### config.mk
export PLATFORM = ihp-sg13g2
export DESIGN_NAME = regfile_multiport
export DESIGN_NICKNAME = d
export VERILOG_FILES = /design/src/rtl/regfile_multiport.sv
export SDC_FILE = /design/constraint.sdc
export NUM_CORES = 1
export LEC_CHECK = 0
export BUFFER_PORTS_ARGS = -buffer_cell sg13g2_buf_2
export CELL_PAD_IN_SITES_DETAIL_PLACEMENT = 0
export CELL_PAD_IN_SITES_GLOBAL_PLACEMENT = 2
export CORE_MARGIN = 20
export CORE_UTILIZATION = 48
export DETAILED_ROUTE_END_ITERATION = 8
export PLACE_DENSITY_LB_ADDON = 0.1
export SLEW_MARGIN = 20
export SYNTH_ARGS = -nofsm -noshare
export SYNTH_HDL_FRONTEND = slang
export SYNTH_SLANG_ARGS = --single-unit
### constraint.sdc
create_clock -name clk -period 2.1 [get_ports clk]
set_input_delay 0.42 -clock clk [delete_from_list [all_inputs] [get_ports clk]]
set_output_delay 0.42 -clock clk [all_outputs]
set_load 0.02 [all_outputs]
### src/rtl/regfile_multiport.sv
// Multi-port register file: NR registered read ports, one byte-enabled write port with
// write-through bypass, optional hardwired-zero entry 0, and a one-entry-per-cycle clear sequencer.
module regfile_multiport #(
   parameter int DW       = 32,
   parameter int DEPTH    = 32,
   parameter int AW       = $clog2(DEPTH),
   parameter int NR       = 2,
   parameter int ZERO_REG = 1
) (
   input  logic             clk,
   input  logic             rst,
   input  logic             clear,
   output logic             busy,
   input  logic [NR*AW-1:0] rd_addr,
   output logic [NR*DW-1:0] rd_data,
   input  logic             wr_en,
   input  logic [AW-1:0]    wr_addr,
   input  logic [DW/8-1:0]  wr_be,
   input  logic [DW-1:0]    wr_data
);

   // state    | meaning
   // ST_CLEAR | sequencer writes 0 to entry clr_cnt each cycle; writes ignored, reads give 0
   // ST_IDLE  | normal read/write operation
   typedef enum logic {ST_CLEAR = 1'b0, ST_IDLE = 1'b1} state_t;

   localparam int NB = DW / 8;

   state_t            state, state_nxt;
   logic [AW-1:0]     clr_cnt, clr_cnt_nxt;
   logic              clr_wr;
   logic              wr_in_range;
   logic              wr_zero;
   logic              wr_ok;
   logic [NR*DW-1:0]  rd_nxt;
   logic [DW-1:0]     mem [DEPTH];

   always_ff @(posedge clk or posedge rst) begin
      if (rst) begin
         state   <= ST_CLEAR;
         clr_cnt <= '0;
      end else begin
         state   <= state_nxt;
         clr_cnt <= clr_cnt_nxt;
      end
   end

   always_comb begin
      state_nxt   = state;
      clr_cnt_nxt = clr_cnt;
      case (state)
         ST_CLEAR: begin
            if (clear) begin
               clr_cnt_nxt = '0;
            end else if (clr_cnt == AW'(DEPTH - 1)) begin
               state_nxt   = ST_IDLE;
               clr_cnt_nxt = '0;
            end else begin
               clr_cnt_nxt = clr_cnt + AW'(1);
            end
         end
         ST_IDLE: begin
            if (clear) begin
               state_nxt   = ST_CLEAR;
               clr_cnt_nxt = '0;
            end
         end
         default: begin
            state_nxt   = ST_CLEAR;
            clr_cnt_nxt = '0;
         end
      endcase
   end

   always_comb begin
      busy   = (state == ST_CLEAR);
      clr_wr = (state == ST_CLEAR);
   end

   // Widen by one bit so the compare stays meaningful when DEPTH is a power of two.
   assign wr_in_range = ({1'b0, wr_addr} < (AW+1)'(DEPTH));
   assign wr_zero     = (ZERO_REG != 0) && (wr_addr == '0);
   assign wr_ok       = wr_en && !busy && wr_in_range && !wr_zero;

   always_ff @(posedge clk) begin
      if (clr_wr) begin
         mem[clr_cnt] <= '0;
      end else if (wr_ok) begin
         for (int b = 0; b < NB; b++) begin
            if (wr_be[b]) mem[wr_addr][8*b +: 8] <= wr_data[8*b +: 8];
         end
      end
   end

   for (genvar i = 0; i < NR; i++) begin : g_rd
      logic [AW-1:0] ra;
      logic          in_range;
      logic          hit;
      logic [DW-1:0] old_val;
      logic [DW-1:0] merged;

      assign ra       = rd_addr[i*AW +: AW];
      assign in_range = ({1'b0, ra} < (AW+1)'(DEPTH));
      assign old_val  = in_range ? mem[ra] : '0;
      assign hit      = wr_ok && (wr_addr == ra);

      // Same-edge write merges into the read so the port never returns stale bytes.
      always_comb begin
         merged = old_val;
         if (hit) begin
            for (int b = 0; b < NB; b++) begin
               if (wr_be[b]) merged[8*b +: 8] = wr_data[8*b +: 8];
            end
         end
      end

      assign rd_nxt[i*DW +: DW] = ((ZERO_REG != 0) && (ra == '0)) ? '0 : merged;
   end

   always_ff @(posedge clk or posedge rst) begin
      if (rst)       rd_data <= '0;
      else if (busy) rd_data <= '0;
      else           rd_data <= rd_nxt;
   end

endmodule

; After elaboration in Yosys (flattened, before gate mapping)
; Memory sizes are Yosys's and may differ from the RTL's.
; Cells that the tools add are included.
[op_classes]
add_sub_neg = 1
n_mul = 0
n_div = 0
magnitude_cmp = 0
eq_ne = 4
shift = 0
mux = 41
bitwise_logic = 1
reduce_logical = 9
[ops]
columns = cell, count
row1 = $mux W32, 5
row2 = $mux W64, 1
row3 = $mux W8, 8
row4 = $reduce_or A32 Y1, 1
row5 = $mux W1, 20
row6 = $mux W5, 4
row7 = $logic_not A5 Y1, 3
row8 = $eq A5 B5 Y1, 2
row9 = $pmux W5 S2, 1
row10 = $add A5 B1 Y5 const B, 1
row11 = $eq A5 B5 Y1 const B, 1
row12 = $logic_and A1 B1 Y1, 4
row13 = $mux W4, 1
row14 = $ne A2 B2 Y1 const B, 1
row15 = $pmux W1 S2, 1
row16 = $logic_not A1 Y1, 1
row17 = $not A1 Y1, 1
[totals]
ff_bits = 70
latch_bits = 0
ram_bits = 1024
mem_bits_ro = 0
input_bits = 55
out_inout_bits = 65
wordCells = 60
memories = 1
[memory_table]
columns = name, words, width, read_ports, rd_clocked_by_memory_dff, write_ports, line
row1 = mem, 32, 32, 2, 0, 1, 36  ; logic [DW-1:0] mem [DEPTH];

; Depth between registers and ports, before layout
; Gate-level depths: netlist (run 1).
[logic_depth]
depth_word = 8
ltp_mapped = 12
mapped_depth_nobuf = 6

; Least setup slack after synthesis (run 1)
; No wires, ideal clock.
[synth_timing]
path_type = input-to-reg
from = input port wr_addr[1]
to = memory mem[10][23]
setup_ps = 122
arrival_time_ps = 1603
required_ps = 1978
setup_slack_ps = 375
cell_stages = 12
n_path_buf = 6
cell_sequence = buf_16 nor3_2 a221oi_1 buf_4 buf_16 buf_16 nand3b_1 and2_1 buf_4 nor2_2 buf_8 mux2_1
[synth_between]
elab_chain_len = 8
word_cells_on_any_way = 19
cone_classes = mux: 15 / reduce/logical: 4
[synth_rtl]
columns = item, line
row1 = start: declaration, 17  ; input logic [AW-1:0] wr_addr,
row2 = $logic_not A5 Y1, 82  ; assign wr_zero = (ZERO_REG != 0) && (wr_addr == '0);
row3 = $logic_not A1 Y1, 83  ; assign wr_ok = wr_en && !busy && wr_in_range && !wr_zero;
row4 = $logic_and A1 B1 Y1, 83
row5 = $mux W1, 88  ; end else if (wr_ok) begin
row6 = $mux W1, 86  ; if (clr_wr) begin
row7 = $mux W1 (not written as such), 90  ; if (wr_be[b]) mem[wr_addr][8*b +: 8] <= wr_data[8*b +: 8];
row8 = $reduce_or A32 Y1 (no line), --
row9 = "$mux W32 (no line), or another cell as far along", --
row10 = end: declaration, 36
; Several ways; a longest one is shown, not always the timed one.

; Worst setup path after layout (run 1)
[layout_timing]
from = input port rd_addr[7]
to = register rd_data[58]
[layout_between]
elab_chain_len = 5
word_cells_on_any_way = 8
cone_classes = eq/ne: 1 / mux: 4 / reduce/logical: 2 / memory: 1
[layout_rtl]
columns = item, line
row1 = start: declaration, 14  ; input logic [NR*AW-1:0] rd_addr,
row2 = $mem_v2 Z32 W32 / $eq A5 B5 Y1 (equally long branches), --
row3 = $mux W8 / $logic_and A1 B1 Y1 (equally long branches), "112, 105"
row4 = $mux W32, 110  ; if (hit) begin
row5 = $mux W32 (*), 117  ; assign rd_nxt[i*DW +: DW] = ((ZERO_REG != 0) && (ra == '0)) ? '0 : merged;
row6 = $mux W64 (*), 122  ; else if (busy) rd_data <= '0;
row7 = end signal: assignment, 123  ; else rd_data <= rd_nxt;
row8 = end: declaration, 15  ; output logic [NR*DW-1:0] rd_data,
; Mark *: on every way between the ends. The rest lies on a longest branch, timed or not.
; A chain may end at the register's enable or synchronous reset.

==> results of run 1 <==
cell usage in the layout (no fill, tap or decap), types with 92 or more instances in the layout:
master | netlist | layout
dfrbpq_1 | 1094 | 1094
mux2_1 | 1078 | 1078
tiehi | 1 | 1024
mux4_1 | 475 | 475
buf_1 | 81 | 301
buf_2 | 235 | 287
buf_8 | 56 | 253
buf_16 | 5 | 209
a22oi_1 | 165 | 165
nor2_1 | 133 | 133
buf_4 | 181 | 129
nand2_1 | 123 | 123
o21ai_1 | 92 | 92
logic make-up (layout without fill, tap and decap cells):
logic type	Yosys count	in the layout	share of synthesized area, %
xor+xnor	14	14	0.187
other cells	1	1025	0.00667
mux	1553	1553	34.6
compound gates	413	413	4.05
simple gates	683	683	5.51
flops	1094	1094	49.2
buf+inv	578	1200	6.43
power by group:
| group | total (mW) | internal, mW | switching (mW) |
|---|---|---|---|
| Combinational | 3.00 | 1.57 | 1.43 |
| Clock | 20.3 | 13.5 | 6.74 |
| Sequential | 28.4 | 28.3 | 0.0438 |
| Total | 51.6 | 43.4 | 8.22 |
sequential cells by signal, summed over array words and instances, names as in the netlist:
name,cells
mem,1024
rd_data,64
state,1
clr_cnt,5
stage by stage:
| step | utilization, % | worst slack, ns | cells | hold slack [ns] | total power, mW |
|---|---|---|---|---|---|
| 2_1_floorplan | - | 0.251 | 5359 | 0.265 | 30.7 |
| 3_3_place_gp | 54.6 | -0.167 | 5785 | 0.278 | 31.6 |
| 3_5_place_dp | 54.6 | -0.179 | 5785 | 0.279 | 31.6 |
| 4_1_cts | 58.5 | 0.233 | 5981 | 0.0877 | 51.7 |
| 5_1_grt | 58.5 | 0.154 | 5981 | 0.0858 | 52.6 |
| 6_report | 58.5 | 0.182 | 5982 | 0.185 | 51.6 |
metal layers:
| metal | part of all wire (%) | GRT usage [%] | vias up |
|---|---|---|---|
| Metal2 | 49 | 29.9 | 19300 |
| Metal3 | 48 | 23.1 | 828 |
| Metal1 | - | - | 19800 |
| Metal5 | 0.038 | 0 | - |
| Metal4 | 2.9 | 0.433 | 15 |
path summary, 6_finish.rpt:
kind	startpoint	to	slack (ns)	cells after the start
min	clear	clr_cnt[3]$_DFFE_PP0P_	0.18	2
max	rd_addr[7]	rd_data[58]$_DFF_PP0_	0.18	7
min in group asynchronous	rst	rd_data[23]$_DFF_PP0_	0.42	3
max in group asynchronous	rst	rd_data[31]$_DFF_PP0_	1.16	5
min reg2reg	mem[0][13]$_DFFE_PP_	mem[0][13]$_DFFE_PP_	0.29	1
max reg2reg	state$_DFF_PP0_	mem[19][6]$_DFFE_PP_	0.25	8
cell type report:
type / instances / area [um^2]
Clock buffer: 195 / 8850
Sequential cell: 1094 / 53600
Clock inverter: 1 / 7.26
Timing Repair Buffer: 984 / 13300
Antenna cell: 1 / 5.44
Inverter: 20 / 111
Tie cell: 1024 / 7430
Multi-Input combinational cell: 2663 / 48300
Fill cell: 10900 / 93200
critical path, stage by stage:
cell	delay, ns
buf_2	0.12
nor2b_1	0.63
and2_1	0.38
a221oi_1	0.17
a221oi_1	0.18
a21oi_1	0.06
a21oi_1	0.20
==> metrics.txt, run 1 <==
status=complete, but fails checks; failing checks=fanout limit; Worst Path Required=2.35 ns; Main synth FF type=dfrbpq_1; Netlist Area Pre-Place=109000 um^2; top-count cell post-synth=dfrbpq_1; Clock transition at path regs=0.03 ns; vias in the first global route=42400; via count=40000; first-pass GRT wire length=386 mm; ANT nets after route=0; synthesized instance count=4336; worst slew pin tran=0.747 ns; Die Area=267000 um^2; Buffers on Ports=119; WL/cell=46.4 um; # DRC=0; core footprint=225000 um^2; Max Cap Violations=0; Hold Fails Final Rpt=0; IO Count=120; pwr dens=393 nW/um^2; Arr. time, crit path=2.16 ns; Max Fclk=521 MHz; CTS H-tree depth=5; final instance area=132000 um^2; die height=516 um; Mapped Avg Cell Area=25.1 um^2; Metal3 wire len=133 mm; Post-CTS Resized=0; Worst Setup Path Type=in -> reg; max-fanout violation count=1; Post-layout nets=6028; Final TNS setup=0 ns; CTS sink cnt=1094; initial antenna violation count=3; post-cts hold buffer count=0; Synth warnings=1; Die W=516 um; peak supply drop=16.2 mV; post-detail-place hpwl=210 mm; gpl congestion=0.505; max-slew violation count=0; largest net degree at the start of global routing=17; Well-Tap Cells=0; worst relative slew slack=70.2%; cell leakage power=6840 nW; Final Setup Violations=0; Post-CTS Setup Inserts=0; post-synthesis register bit count=1094; largest fanout on the critical path=5; Area Overhead vs Synth=20.8%; minimum clock period after layout=1.92 ns; top cell type's share of synthesized area=49.2%; GRT Residual Overflow=0; Metal4 wire len=7.95 mm; area post-placement=123000 um^2; sequential area share after synthesis=49.2%; total CTS buffers=186; FP Rows=125; clk_skew=0.0161 ns; Yosys cell types=39; CP endpoint kind=flip-flop; main area contributors after synthesis=dfrbpq_1, mux2_1, mux4_1; CTS Root Cell=buf_16; RSZ-0062 raised after global routing=false; CTS max path bufs=4; initial DRC count=2268; Tightest Hold Check Type=in -> reg; area leader, netlist=dfrbpq_1; vias per std cell=6.68; most frequent cells after synthesis=dfrbpq_1, mux2_1, mux4_1; post-route clock period utilization=91.3%; CTS tree=done; Initial Utilization=48.4%; final WL=278 mm; WL Metal2=136 mm; Pre-Repair DR Iteration Count=5; Setup crit start kind=input pin; fraction of layout cells with a size suffix above 1=15.8%; Total GRT Usage=13.2%; later-pin clock latency in the skew report=0.42 ns
Power figures use the tool's default switching activity.
==> run 2, diff against run 1 <==
--- a/config.mk
+++ b/config.mk
@@ -6,10 +6,11 @@
 export NUM_CORES = 1
 export LEC_CHECK = 0
 export BUFFER_PORTS_ARGS = -buffer_cell sg13g2_buf_2
+export CAP_MARGIN = 20
 export CELL_PAD_IN_SITES_DETAIL_PLACEMENT = 0
 export CELL_PAD_IN_SITES_GLOBAL_PLACEMENT = 2
 export CORE_MARGIN = 20
-export CORE_UTILIZATION = 48
+export CORE_UTILIZATION = 43
 export DETAILED_ROUTE_END_ITERATION = 8
 export PLACE_DENSITY_LB_ADDON = 0.1
 export SLEW_MARGIN = 20
==> constraint.sdc (replaced) <==
create_clock -name clk -period 2.4 [get_ports clk]
set_input_delay 0.48 -clock clk [delete_from_list [all_inputs] [get_ports clk]]
set_output_delay 0.48 -clock clk [all_outputs]
set_load 0.02 [all_outputs]
==> metrics.txt, run 2 (synthesis results as in run 1) <==
status=complete, but fails checks; failing checks=fanout limit; Worst Path Required=2.71 ns; largest net degree at the start of global routing=17; Largest register FFs=1024; Worst Path Buf+Inv=5; Worst path slowest cell=nor2_1; Metal3 Usage GRT=21.3%; final instance area=128000 um^2; worst r2r path cells=7; pre-CTS setup slack=-0.234 ns; clk_skew=0.0107 ns; ANT cells=0; area post-placement=119000 um^2; CTS Root Cell=buf_16; initial antenna violation count=5; most common cell after layout, fill and taps aside=dfrbpq_1; post-cts hold buffer count=0; gr busiest metal=Metal2; GRT Metal4 Usage=0.175%; later-pin clock latency in the skew report=0.44 ns; Final Util=50.8%; pwr dens=354 nW/um^2; max-slew violation count=0; Worst Setup Path Type=in -> reg; hold wc startpoint=clear; hold-critical path endpoint=clr_cnt[3]$_DFFE_PP0P_; critical path depth=10; most frequent cell on the critical path=buf_2; initial DRC count=2170; Most flops, register=mem; FP Rows=132; RSZ-0062 raised after global routing=false; CTS tree=done; most frequent cells in the layout=dfrbpq_1, mux2_1, tiehi; via count=39200; Total GRT Usage=12.0%; minimum clock period after layout=2.13 ns; Area Overhead vs Synth=17.2%; final WL=281 mm; final hold slack=0.246 ns; largest fanout on the critical path=8; CTS H-tree depth=5; # DRC=0; first-pass GRT wire length=389 mm; Pre-Repair DR Iteration Count=5; cell leakage power=8580 nW; total CTS buffers=186; Die Area=295000 um^2; Final WS setup=0.274 ns; IO Count=120; fraction of layout cells with a size suffix above 1=13.3%; R2R Path Start=state$_DFF_PP0_; post-detail-place hpwl=212 mm; Die W=543 um; largest registers=mem: 1024 flops, rd_data: 64 flops, clr_cnt: 5 flops; vias per std cell=6.67; CTS max path bufs=4; Tot Pwr=45.2 mW; worst relative slew slack=75.7%; Setup crit start kind=input pin; Reg2Reg Setup Slack=0.51 ns; Arr. time, crit path=2.44 ns; post-route clock period utilization=88.6%; Max Cap Violations=0; GRT Residual Overflow=0; CP endpoint kind=flip-flop; Tightest Hold Check Type=in -> reg; Max Fclk=470 MHz; Worst Hold Path Cells=2; max-fanout violation count=1; worst slew pin tran=0.608 ns; CP Cell Sequence=buf_2 -> buf_8 -> nor2_1 -> nand2_1 -> o21ai_1 -> inv_2 -> buf_2 -> o21ai_1 -> a21oi_1 -> buf_2; worst r2r dst=rd_data[26]$_DFF_PP0_; Hold Fails Final Rpt=0; Crit path max-delay family=buffers and inverters; fillcell total=13300; Post-CTS Resized=0; ANT nets after route=0; Post-CTS Setup Inserts=0; peak supply drop=9.66 mV; Max stage delay on crit path=0.40 ns; Well-Tap Cells=0; die height=543 um; core footprint=251000 um^2; CTS sink cnt=1094; Metal2 Usage GRT=27.1%; gpl congestion=0.496; Final Setup Violations=0; Initial Utilization=43.4%; Clock transition at path regs=0.03 ns; Post-layout nets=5920; vias in the first global route=42100; Buffers on Ports=119; WL/cell=47.9 um
-- run 2: cell count changes in the layout (fill, tap and decap cells not counted), sizes merged --
cell / previous run / this run
buf: 1179 / 1071
antennanp: 1 / 0
-- run 2: worst register-to-register path, stage by stage, from the launching register on --
cell and delay (ns):
dfrbpq_1 0.22, buf_1 0.20, inv_1 0.24, a21o_1 0.18, buf_8 0.12, buf_1 0.11
nor4_1 0.49, mux2_1 0.20
-- run 2: through the flow --
step / cells / TNS (ns)
floorplan: 5359 / 0
global placement: 5677 / -2.19
detailed placement: 5677 / -3.51
CTS: 5873 / 0
global route: 5873 / 0
finish: 5873 / 0
-- run 2: worst max path at each step --
stage                           from                      to
after floorplan                  rst  clr_cnt[0]$_DFFE_PP0P_
after global placement    rd_addr[7]   rd_data[58]$_DFF_PP0_
after detailed placement  rd_addr[7]   rd_data[58]$_DFF_PP0_
after CTS                 rd_addr[7]   rd_data[58]$_DFF_PP0_
after global routing      rd_addr[7]   rd_data[58]$_DFF_PP0_
final                     rd_addr[7]   rd_data[58]$_DFF_PP0_
-- run 2: area by class of cell --
class                           instances  area, um^2  share of cell area (%)
Sequential cell                      1094       53600                    42.0
Multi-Input combinational cell       2663       48300                    37.8
Timing Repair Buffer                  876        9360                    7.34
Clock buffer                          195        8850                    6.93
Tie cell                             1024        7430                    5.82
Inverter                               20         111                  0.0867
Clock inverter                          1        7.26                 0.00569
-- run 2: where the power goes --
group / switching (mW) / internal, mW
Clock: 6.01 / 11.8
Sequential: 0.0379 / 24.8
Combinational: 1.23 / 1.28
Total: 7.28 / 37.9
-- run 2: per-layer routing --
metal / up-vias / part of all wire [%] / routed length [um]
Metal5: - / 0.15 / 431
Metal1: 19600 / - / -
Metal3: 685 / 49 / 137000
Metal2: 18900 / 49 / 138000
Metal4: 13 / 2.1 / 5970
==> run 3, diff against run 2 <==
--- a/config.mk
+++ b/config.mk
@@ -5,7 +5,7 @@
 export SDC_FILE = /design/constraint.sdc
 export NUM_CORES = 1
 export LEC_CHECK = 0
-export BUFFER_PORTS_ARGS = -buffer_cell sg13g2_buf_2
+export BUFFER_PORTS_ARGS = -buffer_cell sg13g2_buf_4
 export CAP_MARGIN = 20
 export CELL_PAD_IN_SITES_DETAIL_PLACEMENT = 0
 export CELL_PAD_IN_SITES_GLOBAL_PLACEMENT = 2
==> metrics.txt, run 3 (synthesis results as in run 1) <==
Initial Utilization=43.4%; area post-placement=118000 um^2; Max Cap Violations=0; Pre-Repair DR Iteration Count=5; vias in the first global route=41700; max-slew violation count=0; FP Rows=132; ANT nets after route=0; initial antenna violation count=2; cell leakage power=8600 nW; Hold Fails Final Rpt=0; most common cell after layout, fill and taps aside=dfrbpq_1; placed cell count=5649; most frequent cells in the layout=dfrbpq_1, mux2_1, tiehi; footprint of the multi-input gates=48300 um^2; GRT Residual Overflow=0; later-pin clock latency in the skew report=0.44 ns; Worst Setup Path Type=in -> reg; Die W=543 um; post-detail-place hpwl=211 mm; internal power=37.9 mW; failing checks=fanout limit; minimum clock period after layout=2.03 ns; FF/Latch Area=53600 um^2; pwr dens=355 nW/um^2; WL/cell=48.0 um; vias per std cell=6.71; RSZ-0062 raised after global routing=false; CTS max path bufs=4; Comb pwr share=5.5%; Area Overhead vs Synth=16.8%; Clock transition at path regs=0.03 ns; Most flops, register=mem; post-route clock period utilization=84.5%; Max stage delay on crit path=0.30 ns; worst slew pin tran=0.630 ns; IO Count=120; worst relative slew slack=74.9%; Final Util=50.7%; clk_skew=0.0206 ns; Arr. time, crit path=2.33 ns; non-filler instance count after layout=5846; Worst path slowest cell=nand2_1; Final Setup Violations=0; fillcell total=13400; CTS Root Cell=buf_16; final WL=281 mm; Post-CTS Resized=0; peak supply drop=15.5 mV; post-cts hold buffer count=0; total CTS buffers=186; CP Cell Sequence=buf_4 -> nor2_1 -> a221oi_1 -> buf_1 -> buf_8 -> buf_1 -> or3_1 -> nand2_1 -> nand2_1 -> buf_2 -> mux2_1; Setup crit start kind=input pin; die height=543 um; fraction of layout cells with a size suffix above 1=12.0%; largest net degree at the start of global routing=17; max-fanout violation count=1; CTS H-tree depth=5; Post-layout nets=5892; via count=39200; Max Fclk=493 MHz; Clk pwr share=39.6%; Buffers on Ports=119; Well-Tap Cells=0; Final TNS setup=0 ns; Post-CTS Setup Inserts=0; Tot Pwr=45.2 mW; Largest register FFs=1024; Die Area=295000 um^2; largest registers=mem: 1024 flops, rd_data: 64 flops, clr_cnt: 5 flops; status=complete, but fails checks; initial DRC count=2232; gpl congestion=0.496; Worst Path Buf+Inv=5; Total GRT Usage=12.1%; core footprint=251000 um^2; CTS sink cnt=1094; largest fanout on the critical path=8; Switching Share=16.2%; first-pass GRT wire length=390 mm; Tightest Hold Check Type=in -> reg; Worst Path Required=2.70 ns; Crit path max-delay family=buffers and inverters; Flop pwr share=54.9%; CTS tree=done; sw power=7.32 mW; # DRC=0; CP endpoint kind=flip-flop; final instance area=127000 um^2
run 3: changes by cell type in the layout (fill, tap and decap cells not counted), sizes merged:
| cell | previous run | this run |
|---|---|---|
| antennanp | 0 | 1 |
| buf | 1071 | 1043 |
run 3: worst paths after layout:
| path | from | to | slack, ns | depth (start not counted) |
|---|---|---|---|---|
| max | wr_addr[2] | mem[22][18]$_DFFE_PP_ | 0.37 | 11 |
| min | clear | clr_cnt[2]$_DFFE_PP0P_ | 0.21 | 2 |
| max reg2reg | state$_DFF_PP0_ | mem[22][18]$_DFFE_PP_ | 0.38 | 10 |
| min reg2reg | mem[0][16]$_DFFE_PP_ | mem[0][16]$_DFFE_PP_ | 0.28 | 1 |
| max in group asynchronous | rst | rd_data[50]$_DFF_PP0_ | 1.19 | 4 |
| min in group asynchronous | rst | rd_data[25]$_DFF_PP0_ | 0.94 | 3 |
run 3: layout make-up:
type | instances | area share, %
Multi-Input combinational cell | 2663 | 38.0
Timing Repair Buffer | 848 | 7.01
Clock inverter | 1 | 0.00571
Tie cell | 1024 | 5.84
Sequential cell | 1094 | 42.1
Antenna cell | 1 | 0.00428
Clock buffer | 195 | 6.95
Inverter | 20 | 0.0870
run 3: metrics by stage:
step | hold WS [ns] | setup WS [ns]
floorplan | 0.265 | 0.491
global placement | 0.280 | -0.0648
detailed placement | 0.279 | -0.0345
CTS | 0.0842 | 0.450
global route | 0.0805 | 0.283
finish | 0.212 | 0.372
run 3: power by group through the flow:
stage / registers (mW) / logic, mW / clock network, mW
4_1_cts: 24.8 / 2.45 / 17.9
3_3_place_gp: 25.0 / 2.44 / 0
2_1_floorplan: 25.0 / 1.80 / 0
3_5_place_dp: 25.0 / 2.44 / 0
5_1_grt: 24.8 / 2.62 / 18.6
6_report: 24.8 / 2.48 / 17.9
run 3: per-layer routing:
layer | vias up | routed length [um] | track usage, %
Metal2 | 18900 | 137000 | 27.2
Metal4 | 8 | 7690 | 0.363
Metal5 | - | 64 | 0
Metal3 | 745 | 136000 | 21.2
Metal1 | 19500 | - | -
